File: src/rtl/ads7816_responder.sv
// ads7816_responder: ADS7816 device-side serial responder driven by cs/dclock from an initiator
module ads7816_responder #(
  parameter int WIDTH = 12
) (
  input  logic             clk,
  input  logic             rst,
  input  logic             cs,
  input  logic             dclock,
  input  logic [WIDTH-1:0] sample,
  output logic             data,
  output logic             data_oe,
  output logic             busy,
  output logic             done,
  output logic [7:0]       frames
);
  localparam int NW = $clog2(2*WIDTH+3);
  localparam logic [NW-1:0] N_NULL    = NW'(2);
  localparam logic [NW-1:0] N_B0      = NW'(WIDTH+2);
  localparam logic [NW-1:0] N_LSB_END = NW'(2*WIDTH+1);
  localparam logic [NW-1:0] N_END     = NW'(2*WIDTH+2);

  typedef enum logic [2:0] {S_IDLE, S_SAMPLE, S_NULL, S_MSB, S_LSB, S_ZERO} state_t;

  state_t           state, state_nxt;
  logic [2:0]       cs_sy, dck_sy;
  logic             cs_fall, cs_rise, dck_fall;
  logic [NW-1:0]    n, n_nxt, n_inc, idx;
  logic [WIDTH-1:0] hold, hold_nxt, shifted;
  logic             data_nxt, oe_nxt, busy_nxt, done_nxt;
  logic [7:0]       frames_nxt;

  assign cs_fall  = cs_sy[2] & ~cs_sy[1];
  assign cs_rise  = ~cs_sy[2] & cs_sy[1];
  assign dck_fall = dck_sy[2] & ~dck_sy[1];

  // Next-state logic: abort beats frame start beats dclock fall; output for the new edge count is precomputed
  always_comb begin
    n_inc      = (n == N_END) ? n : n + 1'b1;
    idx        = (n_inc <= N_B0) ? N_B0 - n_inc : n_inc - N_B0;
    shifted    = hold >> idx;
    state_nxt  = state;
    n_nxt      = n;
    hold_nxt   = hold;
    data_nxt   = data;
    oe_nxt     = data_oe;
    busy_nxt   = busy;
    done_nxt   = 1'b0;
    frames_nxt = frames;
    if (cs_rise) begin
      state_nxt = S_IDLE;
      n_nxt     = '0;
      data_nxt  = 1'b0;
      oe_nxt    = 1'b0;
      busy_nxt  = 1'b0;
    end else if (cs_fall) begin
      state_nxt = S_SAMPLE;
      n_nxt     = '0;
      hold_nxt  = sample;
      data_nxt  = 1'b0;
      oe_nxt    = 1'b0;
      busy_nxt  = 1'b1;
    end else if (busy && dck_fall) begin
      n_nxt     = n_inc;
      state_nxt = n_inc < N_NULL    ? S_SAMPLE :
                  n_inc == N_NULL   ? S_NULL   :
                  n_inc <= N_B0     ? S_MSB    :
                  n_inc <= N_LSB_END ? S_LSB   : S_ZERO;
      oe_nxt    = n_inc >= N_NULL;
      data_nxt  = (state_nxt == S_MSB || state_nxt == S_LSB) & shifted[0];
      done_nxt  = n_inc == N_B0;
      frames_nxt = (n_inc == N_B0) ? frames + 8'd1 : frames;
    end
  end

  // Synchronizers, frame state and registered outputs
  always_ff @(posedge clk) begin
    if (rst) begin
      cs_sy   <= 3'b111;
      dck_sy  <= 3'b000;
      state   <= S_IDLE;
      n       <= '0;
      hold    <= '0;
      data    <= 1'b0;
      data_oe <= 1'b0;
      busy    <= 1'b0;
      done    <= 1'b0;
      frames  <= 8'd0;
    end else begin
      cs_sy   <= {cs_sy[1:0], cs};
      dck_sy  <= {dck_sy[1:0], dclock};
      state   <= state_nxt;
      n       <= n_nxt;
      hold    <= hold_nxt;
      data    <= data_nxt;
      data_oe <= oe_nxt;
      busy    <= busy_nxt;
      done    <= done_nxt;
      frames  <= frames_nxt;
    end
  end
endmodule

File: config.mk
export PLATFORM = ihp-sg13g2
export DESIGN_NAME = ads7816_responder
export DESIGN_NICKNAME = d
export VERILOG_FILES = /design/src/rtl/ads7816_responder.sv
export SDC_FILE = /design/constraint.sdc
export NUM_CORES = 1
export LEC_CHECK = 0
export BUFFER_PORTS_ARGS = -buffer_cell sg13g2_buf_2
export CAP_MARGIN = 20
export CORE_MARGIN = 18
export CORE_UTILIZATION = 55
export DETAILED_ROUTE_END_ITERATION = 8
export PLACE_DENSITY = 0.79
export SYNTH_ARGS = -nofsm -noshare
export SYNTH_HDL_FRONTEND = slang
export SYNTH_SLANG_ARGS = --single-unit
File: constraint.sdc
create_clock -name clk -period 1.4 [get_ports clk]
set_clock_uncertainty 0.1 [all_clocks]
set_input_delay 0.28 -clock clk [delete_from_list [all_inputs] [get_ports clk]]
set_output_delay 0.28 -clock clk [all_outputs]
set_load 0.02 [all_outputs]
# == After elaboration in Yosys (flattened, before gate mapping) ==
# Cells that the tools add are included.
# word_totals
reg_bits,35
latch_bits,0
ram_bits,0
mem_bits_ro,0
input_bits,16
output_inout_bits,12
memories,0
# op_classes
addsub,4
multipliers,0
n_div,0
order_cmp,4
n_eq_ne,5
shifts,1
mux,6
bitwise,10
n_reduce_logical,7
# op_table
op,count
right shift 12 x 5 -> 1 bit,1
2-to-1 mux 5 bit,2
2-to-1 mux 3 bit,3
adder 8 x 1 -> 8 bit (second input constant),1
inverter 1 bit,6
adder 5 x 1 -> 5 bit (second input constant),1
equality test 5 x 2 -> 1 bit (second input constant),1
equality test 5 x 4 -> 1 bit (second input constant),1
equality test 5 bit (second input constant),1
greater-or-equal comparator 5 x 2 -> 1 bit (second input constant),1
less-or-equal comparator 5 x 4 -> 1 bit (second input constant),1
less-or-equal comparator 5 bit (second input constant),1
< comparator 5 x 2 -> 1 bit (second input constant),1
subtractor 4 x 5 -> 5 bit (first input constant),1
subtractor 5 x 4 -> 5 bit (second input constant),1
AND 1 bit,4
AND reduction 4 bit,1
OR reduction 4 bit,1
equality test 3 x 2 -> 1 bit (second input constant),1
equality test 3 bit (second input constant),1
OR reduction 3 bit,1
AND reduction 2 bit,1
OR reduction 2 bit,1
logical AND 1 bit,1
2 further kinds,2

# == Logic depth before layout (Yosys ltp) ==
# Gate-level depths: netlist of run 1.
# logic_depth
word_depth,10
mapped_depth,7
mapped_depth_nobuf,5

# == Least setup slack after synthesis of run 1 ==
# OpenSTA, ideal clock, no wires.
# synth_timing
path_kind,register to register
start,register busy
end,register frames[6]
setup_time_ns,0.122
t_arrival_ns,1.122
required_time_ns,1.178
slack_ns,0.057
path_stages_with_launch,7
synth_period_minus_slack_ns,1.343
path_cell_list,dfrbpq_1 -> nand3b_1 -> buf_4 -> nor2_2 -> nand4_1 -> nor3_1 -> mux2_1
# synth_between
elab_chain_cells,2
# synth_lines
item,line,text
start: declaration,12,"output logic busy,"
start signal: assignment,96,busy <= busy_nxt;
logical AND 1 bit,62,end else if (busy && dck_fall) begin
AND reduction 4 bit (no source line),-,
end signal: assignment,98,frames <= frames_nxt;
end: declaration,14,output logic [7:0] frames
# No other way between the ends.
# A chain may end at the register's enable or synchronous reset.

# == Final worst setup path of run 1 ==
# layout_timing
start,register n[1]
end,register data
# layout_between
elab_chain_cells,10
word_cells_on_any_way,19
classes_between,add/sub (3); order compare (3); eq/ne (4); shift (1); mux (6); bitwise (1); reduce/logical (1)
# layout_lines
item,line,text
start: declaration,27,"logic [NW-1:0] n, n_nxt, n_inc, idx;"
start signal: assignment,92,n <= n_nxt;
adder 5 x 1 -> 5 bit or equality test 5 bit (tied branches),38,n_inc = (n == N_END) ? n : n + 1'b1;
2-to-1 mux 5 bit *,38,
less-or-equal comparator 5 bit,67,n_inc <= N_LSB_END ? S_LSB : S_ZERO;
2-to-1 mux 1 bit,67,
2-to-1 mux 3 bit,66,n_inc <= N_B0 ? S_MSB :
2-to-1 mux 3 bit,65,n_inc == N_NULL ? S_NULL :
2-to-1 mux 3 bit,64,state_nxt = n_inc < N_NULL ? S_SAMPLE :
equality test 3 x 2 -> 1 bit or equality test 3 bit (tied branches),69,data_nxt = (state_nxt == S_MSB || state_nxt == S_LSB) & shifted[0];
logical OR 1 bit,69,
AND 1 bit *,69,
end signal: assignment,94,data <= data_nxt;
end: declaration,10,"output logic data,"
# Every way passes the cells marked *; elsewhere a longest branch is shown, timed or not.

==> results of run 1 <==
[report_power, final]
| group | switching, uW | internal, uW |
|---|---|---|
| Combinational | 39.7 | 29.3 |
| Sequential | 6.81 | 1360 |
| Clock | 236 | 246 |
[final timing paths]
check / start / to / slack (ps) / depth (start not counted)
max: n[1] / data / 90 / 7
min: dclock / dck_sy[0] / 110 / 2
max reg2reg: n[1] / data / 90 / 7
min reg2reg: dck_sy[0] / dck_sy[1] / 160 / 1
[flip-flops by register name (all words and copies together) (netlist names)]
signal and cells:
n 5, cs_sy 3, dck_sy 3, data 1
hold 12, data_oe 1, frames 8, done 1
busy 1
[layer usage]
layer | vias up | GRT usage (%) | routed length, microns
Metal5 | - | 0 | 0
Metal4 | 0 | 0.149 | 257
Metal3 | 52 | 10.1 | 2350
Metal2 | 677 | 17.3 | 3110
Metal1 | 867 | - | -
[per-stage QoR]
step           hold slack, ps  cell area, sq um  setup TNS (ps)
4_1_cts                   108              4120               0
3_3_place_gp              149              3960               0
3_5_place_dp              153              3960               0
6_report                  115              4150               0
5_1_grt                   100              4150           -29.2
2_1_floorplan             146              3620               0
[cell families (layout without fill, tap and decap cells)]
group           after synthesis  in the layout  share of synthesized area (%)
compound gates               38             38                           11.5
xor+xnor                     11             11                           4.74
buf+inv                      21             77                           4.52
flops                        35             35                           50.9
mux                           6              6                           4.42
other cells                   1             35                          0.215
simple gates                 94             94                           23.7
[cell usage in the layout (no fill, tap or decap), drive strengths merged, types with 4 or more instances in the layout]
| cell type | n |
|---|---|
| a21oi | 22 |
| a221oi | 6 |
| and2 | 4 |
| buf | 63 |
| dfrbpq | 35 |
| inv | 14 |
| mux2 | 4 |
| nand2 | 34 |
| nand2b | 4 |
| nand3 | 5 |
| nor2 | 18 |
| nor2b | 11 |
| nor3 | 4 |
| o21ai | 7 |
| tiehi | 35 |
| xnor2 | 9 |
[worst max-delay path: cells and delay by family, from the launching register on]
family                 cells  cell delay [ps]
DFF                        1              230
and+or+nand+nor            1              160
muxes                      2              230
AOI/OAI and AO/OA          2              230
buffers and inverters      2              250
[area by class of cell]
class / count / area share [%]
tie cells: 35 / 6.11
inverters: 9 / 1.18
clock inverters: 5 / 0.655
clock buffers: 9 / 3.14
flip-flops and latches: 35 / 41.3
multi-input cells: 149 / 36.4
repair buffers: 54 / 11.3
[repair_timing]
| action | in CTS | in global routing |
|---|---|---|
| gates resized for setup | 0 | 4 |
| setup buffers | 0 | 2 |
| endpoints found under the setup margin | 0 | 4 |
==> impl_table.tex, run 1 <==
\begin{tabular}{lr}
\hline
Metric & Value \\
\hline
\multicolumn{2}{l}{\textbf{Logic synthesis}} \\
Area fraction of the dominant cell type after synthesis & between 50 and 60\% \\
FF+latch count, synth & 35 \\
Mean Syn Cell Area & 16.4 sq um \\
Syn Inst Count & slightly above 200 \\
Biggest area consumer among synthesized cells & sg13g2\_dfrbpq\_1 \\
Leading cell types by count after synthesis & 35 x sg13g2\_dfrbpq\_1, 34 x sg13g2\_nand2\_1, 22 x sg13g2\_a21oi\_1, 17 x sg13g2\_nor2\_1, 11 x sg13g2\_nor2b\_1 \\
Main synth FF type & sg13g2\_dfrbpq\_1 \\
Leading cell type by number of instances after synthesis & sg13g2\_dfrbpq\_1 \\
Post-synthesis instance area & 3370 sq um \\
Number of unique standard cell types used by synthesis & 29 \\
Cell types with the largest area share after synthesis & sg13g2\_dfrbpq\_1 51\%, sg13g2\_nand2\_1 7.3\%, sg13g2\_a21oi\_1 5.9\%, sg13g2\_xnor2\_1 3.9\%, sg13g2\_nor2\_1 3.7\% \\
Part of the Yosys area used for sequential elements & around 51\% \\
Number of synthesis warnings & 1 \\
\multicolumn{2}{l}{\textbf{Cells and area}} \\
Area overhead of the layout relative to synthesis & 23.3\% \\
Post-layout util & 70.7\% \\
Area occupied by multi-input gates & around 1500 sq um \\
Final Instance Count excl. Fillers & 296 \\
FF/Latch Area & roughly 1700 sq um \\
Total number of nets in the final design & between 300 and 400 \\
Number of antenna cells inserted & 0 \\
Share of layout cells above drive strength 1 & $\sim$16\% \\
Filler instances & 280 \\
\multicolumn{2}{l}{\textbf{GRT}} \\
First-pass GRT wire length & between 9000 and 10000 microns \\
Number of antenna violations at the first check in global routing & 0 \\
Number of global-route vias before repair & 1646 \\
Maximum number of pins on one net before global-route repair & 9 \\
Overall overflow remaining after global route & 0 \\
Global-route total usage across every layer & about 6.7\% \\
\multicolumn{2}{l}{\textbf{Timing}} \\
Number of max-fanout violations in the final report & 0 \\
Hold Vio Cnt, Final & 0 \\
Tmin final & 1310 ps \\
Share of the cycle needed by the critical path after routing & roughly 94\% \\
Worst Max-Slew Pin Slew & 278 ps \\
Final slew viol count & 0 \\
Setup WS post-layout & approximately 90 ps \\
Maximum clock frequency & about 760 MHz \\
Final setup fails & 0 \\
Slew Limit Headroom & between 80\% and 90\% \\
\multicolumn{2}{l}{\textbf{Detailed routing}} \\
Wirelength, routed & 5720 microns \\
Iter 0 DRT Violations & 81 \\
Detail-routed via count per cell & around 5.4 \\
Total number of vias & 1596 \\
Number of search-and-repair iterations in the first detailed-routing pass & 4 \\
Wire length per cell & between 15 and 20 microns \\
Post-route ant nets & 0 \\
Drc violations & 0 \\
\multicolumn{2}{l}{\textbf{Setup path}} \\
CP Launch Type & flip-flop \\
Cell Chain, Critical Path & buf\_2, nor2b\_1, a21oi\_2, buf\_1, mux4\_1, mux2\_1, a21o\_1 \\
Crit path capture type & flip-flop \\
Worst Path Required & roughly 1400 ps \\
Slowest cell delay on critical path & roughly 230 ps \\
Max stage delay cell, worst path & sg13g2\_dfrbpq\_1 \\
Critical path class & reg2reg \\
CP Max Fanout & 8 \\
Arrival time at the worst endpoint & around 1300 ps \\
\multicolumn{2}{l}{\textbf{Placed design}} \\
Placed Cells & 280 \\
Port-buffer cells & 27 \\
Post-place setup slack & between 50 and 60 ps \\
HPWL Detailed & 4440 microns \\
Gpl congestion & 0.495 \\
\multicolumn{2}{l}{\textbf{Floorplan}} \\
Row count & 20 \\
DIE WIDTH & about 110 microns \\
Boundary Pins & 28 \\
Tap cells & 0 \\
Die Outline Area & 13100 sq um \\
Vertical die dimension & approximately 110 microns \\
Effective utilization at floorplan & between 50\% and 60\% \\
Core Footprint & slightly below 6000 sq um \\
\multicolumn{2}{l}{\textbf{Job}} \\
Number of maximum-capacitance constraint violations & 0 \\
\multicolumn{2}{l}{\textbf{Clock tree}} \\
Clock Root Buffer & sg13g2\_buf\_4 \\
Clock transition at the registers of the reported paths & roughly 40 ps \\
Worst-Skew Late Latency & $\sim$220 ps \\
H-tree level count & 3 \\
Post-CTS Hold Buffers & 0 \\
CTS tree & built \\
Max clock buf depth & 2 \\
TritonCTS buffer count & 9 \\
Clock sink count & 35 \\
\multicolumn{2}{l}{\textbf{Worst hold path}} \\
Hold WC Path Type & in2reg \\
\multicolumn{2}{l}{\textbf{Status}} \\
Run status & finished clean \\
\multicolumn{2}{l}{\textbf{Power}} \\
Total power consumption of the routed design & 1920 uW \\
Leakage power summed over all cells & around 0.13 uW \\
Power Dens Cells & between 400 and 500 nW/um\^{}2 \\
Worst IR drop on VDD & 0.00784 V \\
\hline
\end{tabular}
(Power assumes the default switching activity.)
==> run 2, diff against run 1 <==
--- a/config.mk
+++ b/config.mk
@@ -8,9 +8,9 @@
 export BUFFER_PORTS_ARGS = -buffer_cell sg13g2_buf_2
 export CAP_MARGIN = 20
 export CORE_MARGIN = 18
-export CORE_UTILIZATION = 55
+export CORE_UTILIZATION = 61
 export DETAILED_ROUTE_END_ITERATION = 8
-export PLACE_DENSITY = 0.79
+export PLACE_DENSITY = 0.86
 export SYNTH_ARGS = -nofsm -noshare
 export SYNTH_HDL_FRONTEND = slang
 export SYNTH_SLANG_ARGS = --single-unit
==> constraint.sdc (replaced) <==
create_clock -name clk -period 1.7 [get_ports clk]
set_clock_uncertainty 0.1 [all_clocks]
set_input_delay 0.34 -clock clk [delete_from_list [all_inputs] [get_ports clk]]
set_output_delay 0.34 -clock clk [all_outputs]
set_load 0.02 [all_outputs]
==> impl_table.tex, run 2 (synthesis results as in run 1) <==
\begin{tabular}{lr}
\hline
Metric & Value \\
\hline
\multicolumn{2}{l}{\textbf{Timing}} \\
Setup repair after global routing missed its margin & false \\
Worst Max-Slew Pin Slew & 311 ps (+32.5 ps) \\
Final slew viol count & 0 (unchanged) \\
Setup WS post-layout & 238 ps (+149 ps) \\
Hold Vio Cnt, Final & 0 (unchanged) \\
Slew Limit Headroom & 87.6\% (-1.3 points) \\
Share of the cycle needed by the critical path after routing & 86.0\% (-7.7 points) \\
Final setup fails & 0 (unchanged) \\
Post-Route Setup TNS & 0 ps (unchanged) \\
Maximum clock frequency & 684 MHz (-10\%) \\
Number of max-fanout violations in the final report & 0 (unchanged) \\
Tmin final & 1460 ps (+151 ps) \\
\multicolumn{2}{l}{\textbf{Setup path}} \\
Critical path class & reg2reg \\
Worst R2R Setup Slack & 240 ps (+150 ps) \\
Worst Path Required & 1700 ps (+300 ps) \\
R2r startpoint & n[0] \\
Arrival time at the worst endpoint & 1460 ps (+140 ps) \\
CP Launch Type & flip-flop \\
Crit path capture type & flip-flop \\
CP Max Fanout & 8 (unchanged) \\
Worst R2R Path Depth & 5 (-2) \\
Destination of the worst register-to-register timing path & data \\
\multicolumn{2}{l}{\textbf{Power}} \\
Worst IR drop on VDD & 0.00347 V (-56\%) \\
Leakage power summed over all cells & 0.0982 uW (-23\%) \\
Power Dens Cells & 391 nW/um\^{}2 (-16\%) \\
\multicolumn{2}{l}{\textbf{Detailed routing}} \\
Total number of vias & 1552 (-2.8\%) \\
Drc violations & 0 (unchanged) \\
Iter 0 DRT Violations & 69 (-15\%) \\
Detail-routed via count per cell & 5.46 (+1.4\%) \\
Wirelength, routed & 5530 microns (-3.3\%) \\
Number of search-and-repair iterations in the first detailed-routing pass & 4 (unchanged) \\
Post-route ant nets & 0 (unchanged) \\
Wire length per cell & 19.5 microns (+0.78\%) \\
\multicolumn{2}{l}{\textbf{Clock tree}} \\
Worst-Skew Late Latency & 220 ps (about the same) \\
Clock sink count & 35 (unchanged) \\
Post-CTS Repair Setup Buffers & 0 (unchanged) \\
CTS tree & built \\
TritonCTS buffer count & 9 (unchanged) \\
Clock transition at the registers of the reported paths & 40 ps (about the same) \\
Post-CTS Hold Buffers & 0 (unchanged) \\
H-tree level count & 3 (unchanged) \\
Clock Root Buffer & sg13g2\_buf\_4 \\
Number of gates given a new drive strength after cts & 0 (unchanged) \\
Max clock buf depth & 2 (unchanged) \\
\multicolumn{2}{l}{\textbf{GRT}} \\
Overall overflow remaining after global route & 0 (unchanged) \\
First-pass GRT wire length & 9270 microns (-3.1\%) \\
Number of antenna violations at the first check in global routing & 0 (unchanged) \\
Number of global-route vias before repair & 1592 (-3.3\%) \\
Maximum number of pins on one net before global-route repair & 9 (unchanged) \\
Global-route total usage across every layer & 6.93\% (+0.26 points) \\
\multicolumn{2}{l}{\textbf{Cells and area}} \\
Most frequent cells in the layout & 35 x sg13g2\_dfrbpq\_1, 35 x sg13g2\_tiehi, 34 x sg13g2\_nand2\_1, 27 x sg13g2\_buf\_2, 22 x sg13g2\_a21oi\_1 \\
Biggest regs & hold (12), frames (8), n (5) \\
Number of antenna cells inserted & 0 (unchanged) \\
Filler instances & 248 (-11\%) \\
Share of layout cells above drive strength 1 & 13.0\% (-2.9 points) \\
Number of flip-flops in the largest register & 12 (unchanged) \\
Largest register by flop count & hold \\
Area overhead of the layout relative to synthesis & 19.4\% \\
Total number of nets in the final design & 297 (-3.9\%) \\
\multicolumn{2}{l}{\textbf{Floorplan}} \\
Vertical die dimension & 110 microns (-3.5\%) \\
Tap cells & 0 (unchanged) \\
Core Footprint & 5310 sq um (-9.7\%) \\
Row count & 19 (-5.0\%) \\
Die Outline Area & 12200 sq um (-6.8\%) \\
DIE WIDTH & 110 microns (-3.5\%) \\
Effective utilization at floorplan & 63.5\% (+6.2 points) \\
Boundary Pins & 28 (unchanged) \\
\multicolumn{2}{l}{\textbf{Worst hold path}} \\
WHS Path Cells & 1 (-1) \\
Capture endpoint of the worst hold path & dck\_sy[1] \\
HP Start & dck\_sy[0] \\
Hold WC Path Type & reg2reg \\
\multicolumn{2}{l}{\textbf{Placed design}} \\
Port-buffer cells & 27 (unchanged) \\
Post-place setup slack & 253 ps (+202 ps) \\
Gpl congestion & 0.485 (-2.2\%) \\
HPWL Detailed & 4370 microns (-1.4\%) \\
\multicolumn{2}{l}{\textbf{Status}} \\
Run status & finished clean \\
\multicolumn{2}{l}{\textbf{Job}} \\
Number of maximum-capacitance constraint violations & 0 (unchanged) \\
\hline
\end{tabular}
## run 2: metal layers
metal   vias to the layer above  track usage, %  wire (microns)  part of all wire, %
Metal5                        -               0               0                    0
Metal1                      841               -               -                    -
Metal3                       46            9.93            2210                   40
Metal2                      665            19.0            3110                   56
Metal4                        0               0             208                  3.8
## run 2: metrics by stage
step	hold WS [ps]	utilization, %	area (sq um)	instances	power (uW)
6_report	160	75.8	4020	284	1570
5_1_grt	149	75.8	4020	284	1630
4_1_cts	163	75.8	4020	284	1580
3_5_place_dp	154	72.8	3870	270	1190
3_3_place_gp	149	72.8	3870	270	1190
2_1_floorplan	146	-	3620	240	1170
## run 2: area by class of cell
class,instances,area [sq um],area share [%]
Sequential cell,35,1710,42.6
Multi-Input combinational cell,149,1500,37.2
Timing Repair Buffer,42,354,8.79
Tie cell,35,254,6.31
Clock buffer,9,131,3.25
Inverter,9,49.0,1.22
Clock inverter,5,27.2,0.676
## run 2: report_power, final
group | total [uW] | internal (uW) | switching [uW]
logic | 54.4 | 22.3 | 32.1
registers | 1130 | 1120 | 5.76
clock network | 389 | 202 | 186
total | 1570 | 1350 | 224
## run 2: how the worst max path moves through the flow
stage	start	endpoint	slack, ps	cells after the start
after floorplan	busy	frames[6]	360	6
after global placement	n[0]	data	330	5
after detailed placement	n[0]	data	250	5
after CTS	n[0]	data	240	5
after global routing	n[0]	data	140	5
final	n[0]	data	240	5
## run 2: critical path, cell delays in order, from the launching register on
cell	delay, ps
sg13g2_dfrbpq_1	270
sg13g2_nor2_1	120
sg13g2_a221oi_1	320
sg13g2_mux4_1	310
sg13g2_mux2_1	130
sg13g2_a21o_1	120
==> run 3, diff against run 2 <==
--- a/config.mk
+++ b/config.mk
@@ -10,6 +10,7 @@
 export CORE_MARGIN = 18
 export CORE_UTILIZATION = 61
 export DETAILED_ROUTE_END_ITERATION = 8
+export HOLD_SLACK_MARGIN = 0.02
 export PLACE_DENSITY = 0.86
 export SYNTH_ARGS = -nofsm -noshare
 export SYNTH_HDL_FRONTEND = slang
==> constraint.sdc (replaced) <==
create_clock -name clk -period 1.7 [get_ports clk]
set_clock_uncertainty 0.1 [all_clocks]
set_input_delay 0.425 -clock clk [delete_from_list [all_inputs] [get_ports clk]]
set_output_delay 0.425 -clock clk [all_outputs]
set_load 0.02 [all_outputs]
==> impl_table.tex, run 3 (synthesis results as in run 1) <==
\begin{tabular}{lr}
\hline
Metric & Value \\
\hline
\multicolumn{2}{l}{\textbf{Status}} \\
Run status & finished clean \\
\multicolumn{2}{l}{\textbf{Detailed routing}} \\
Wire length per cell & 18.6 microns (-4.3\%) \\
Iter 0 DRT Violations & 73 (+5.8\%) \\
Wirelength, routed & 5330 microns (-3.6\%) \\
Post-route ant nets & 0 (unchanged) \\
Number of search-and-repair iterations in the first detailed-routing pass & 4 (unchanged) \\
Total number of vias & 1507 (-2.9\%) \\
Drc violations & 0 (unchanged) \\
Detail-routed via count per cell & 5.27 (-3.6\%) \\
\multicolumn{2}{l}{\textbf{GRT}} \\
Number of global-route vias before repair & 1586 (-0.38\%) \\
Number of antenna violations at the first check in global routing & 0 (unchanged) \\
Overall overflow remaining after global route & 0 (unchanged) \\
Global-route total usage across every layer & 6.72\% (-0.20 points) \\
First-pass GRT wire length & 9030 microns (-2.6\%) \\
Maximum number of pins on one net before global-route repair & 9 (unchanged) \\
\multicolumn{2}{l}{\textbf{Cells and area}} \\
Number of flip-flops in the largest register & 12 (unchanged) \\
Filler instances & 236 (-4.8\%) \\
Share of layout cells above drive strength 1 & 12.9\% (-0.091 points) \\
Total number of nets in the final design & 299 (+0.67\%) \\
Area overhead of the layout relative to synthesis & 19.9\% \\
Largest register by flop count & hold \\
Number of antenna cells inserted & 0 (unchanged) \\
Most frequent cells in the layout & 35 x sg13g2\_dfrbpq\_1, 35 x sg13g2\_tiehi, 34 x sg13g2\_nand2\_1, 27 x sg13g2\_buf\_2, 22 x sg13g2\_a21oi\_1 \\
Biggest regs & hold (12), frames (8), n (5) \\
\multicolumn{2}{l}{\textbf{Floorplan}} \\
Boundary Pins & 28 (unchanged) \\
Row count & 19 (unchanged) \\
Die Outline Area & 12200 sq um (unchanged) \\
Vertical die dimension & 110 microns (unchanged) \\
DIE WIDTH & 110 microns (unchanged) \\
Effective utilization at floorplan & 63.5\% (unchanged) \\
Tap cells & 0 (unchanged) \\
Core Footprint & 5310 sq um (unchanged) \\
\multicolumn{2}{l}{\textbf{Clock tree}} \\
Max clock buf depth & 2 (unchanged) \\
Clock Root Buffer & sg13g2\_buf\_4 \\
H-tree level count & 3 (unchanged) \\
Post-CTS Hold Buffers & 0 (unchanged) \\
Worst-Skew Late Latency & 220 ps (about the same) \\
Clock sink count & 35 (unchanged) \\
CTS tree & built \\
TritonCTS buffer count & 9 (unchanged) \\
Clock transition at the registers of the reported paths & 40 ps (about the same) \\
Post-CTS Repair Setup Buffers & 0 (unchanged) \\
Number of gates given a new drive strength after cts & 0 (unchanged) \\
\multicolumn{2}{l}{\textbf{Setup path}} \\
First element of the critical path & n[3] \\
CP Launch Type & flip-flop \\
Destination of the worst register-to-register timing path & data \\
Worst R2R Path Depth & 5 (unchanged) \\
Worst R2R Setup Slack & 220 ps (-20 ps) \\
Critical path class & reg2reg \\
Worst Path Required & 1710 ps (about the same) \\
CP Max Fanout & 8 (unchanged) \\
Arrival time at the worst endpoint & 1490 ps (+30 ps) \\
R2r startpoint & n[3] \\
Crit path capture type & flip-flop \\
\multicolumn{2}{l}{\textbf{Timing}} \\
Post-Route Setup TNS & 0 ps (unchanged) \\
Worst Max-Slew Pin Slew & 324 ps (+13.5 ps) \\
Maximum clock frequency & 676 MHz (-1.1\%) \\
Number of max-fanout violations in the final report & 0 (unchanged) \\
Slew Limit Headroom & 87.1\% (-0.54 points) \\
Setup repair after global routing missed its margin & false \\
Final slew viol count & 0 (unchanged) \\
Setup WS post-layout & 221 ps (-16.6 ps) \\
Share of the cycle needed by the critical path after routing & 87.0\% (+0.98 points) \\
Tmin final & 1480 ps (+16.6 ps) \\
Final setup fails & 0 (unchanged) \\
Hold Vio Cnt, Final & 0 (unchanged) \\
\multicolumn{2}{l}{\textbf{Power}} \\
Leakage power summed over all cells & 0.0996 uW (+1.4\%) \\
Power Dens Cells & 391 nW/um\^{}2 (about the same) \\
Worst IR drop on VDD & 0.00499 V (+44\%) \\
Total power consumption of the routed design & 1580 uW (+0.45\%) \\
\multicolumn{2}{l}{\textbf{Worst hold path}} \\
HP Start & dck\_sy[0] \\
Hold WC Path Type & reg2reg \\
Capture endpoint of the worst hold path & dck\_sy[1] \\
WHS Path Cells & 1 (unchanged) \\
\multicolumn{2}{l}{\textbf{Placed design}} \\
HPWL Detailed & 4130 microns (-5.6\%) \\
Post-place setup slack & 246 ps (-6.77 ps) \\
Gpl congestion & 0.483 (-0.33\%) \\
Port-buffer cells & 27 (unchanged) \\
\multicolumn{2}{l}{\textbf{Job}} \\
Number of maximum-capacitance constraint violations & 0 (unchanged) \\
\hline
\end{tabular}
-- run 3: worst max path at each step --
stage | slack (ps) | to | depth (start not counted)
after floorplan | 360 | frames[6] | 6
after global placement | 290 | data | 5
after detailed placement | 250 | data | 5
after CTS | 230 | data | 5
after global routing | 170 | data | 5
final | 220 | data | 5
-- run 3: final cells by class --
type | instances | area [sq um] | share of cell area [%]
repair buffers | 44 | 368 | 9.12
inverters | 9 | 49.0 | 1.21
clock buffers | 9 | 131 | 3.23
tie cells | 35 | 254 | 6.29
flip-flops and latches | 35 | 1710 | 42.5
multi-input cells | 149 | 1500 | 37.0
clock inverters | 5 | 27.2 | 0.674
-- run 3: per-stage QoR --
stage / area (sq um) / hold WS, ps / cells / util (%)
floorplan: 3620 / 146 / 240 / -
global placement: 3880 / 149 / 272 / 73.1
detailed placement: 3880 / 155 / 272 / 73.1
CTS: 4040 / 168 / 286 / 76.1
global route: 4040 / 178 / 286 / 76.1
finish: 4040 / 165 / 286 / 76.1
-- run 3: power breakdown --
part	switching (uW)	internal [uW]
sequential	5.74	1120
clock	194	203
combinational	31.8	22.3
-- run 3: worst max-delay path, cell delays in order, from the launching register on --
cell and delay [ps]:
sg13g2_dfrbpq_1 280, sg13g2_a21oi_1 120, sg13g2_a221oi_1 300, sg13g2_mux4_1 310, sg13g2_mux2_1 130, sg13g2_a21o_1 120
-- run 3: routing by layer --
layer | wire length (microns) | track usage [%] | part of all wire, % | vias up
Metal5 | 0 | 0 | 0 | -
Metal4 | 84 | 0.199 | 1.6 | 0
Metal3 | 2220 | 9.72 | 42 | 15
Metal2 | 3030 | 18.1 | 57 | 647
Metal1 | - | - | - | 845
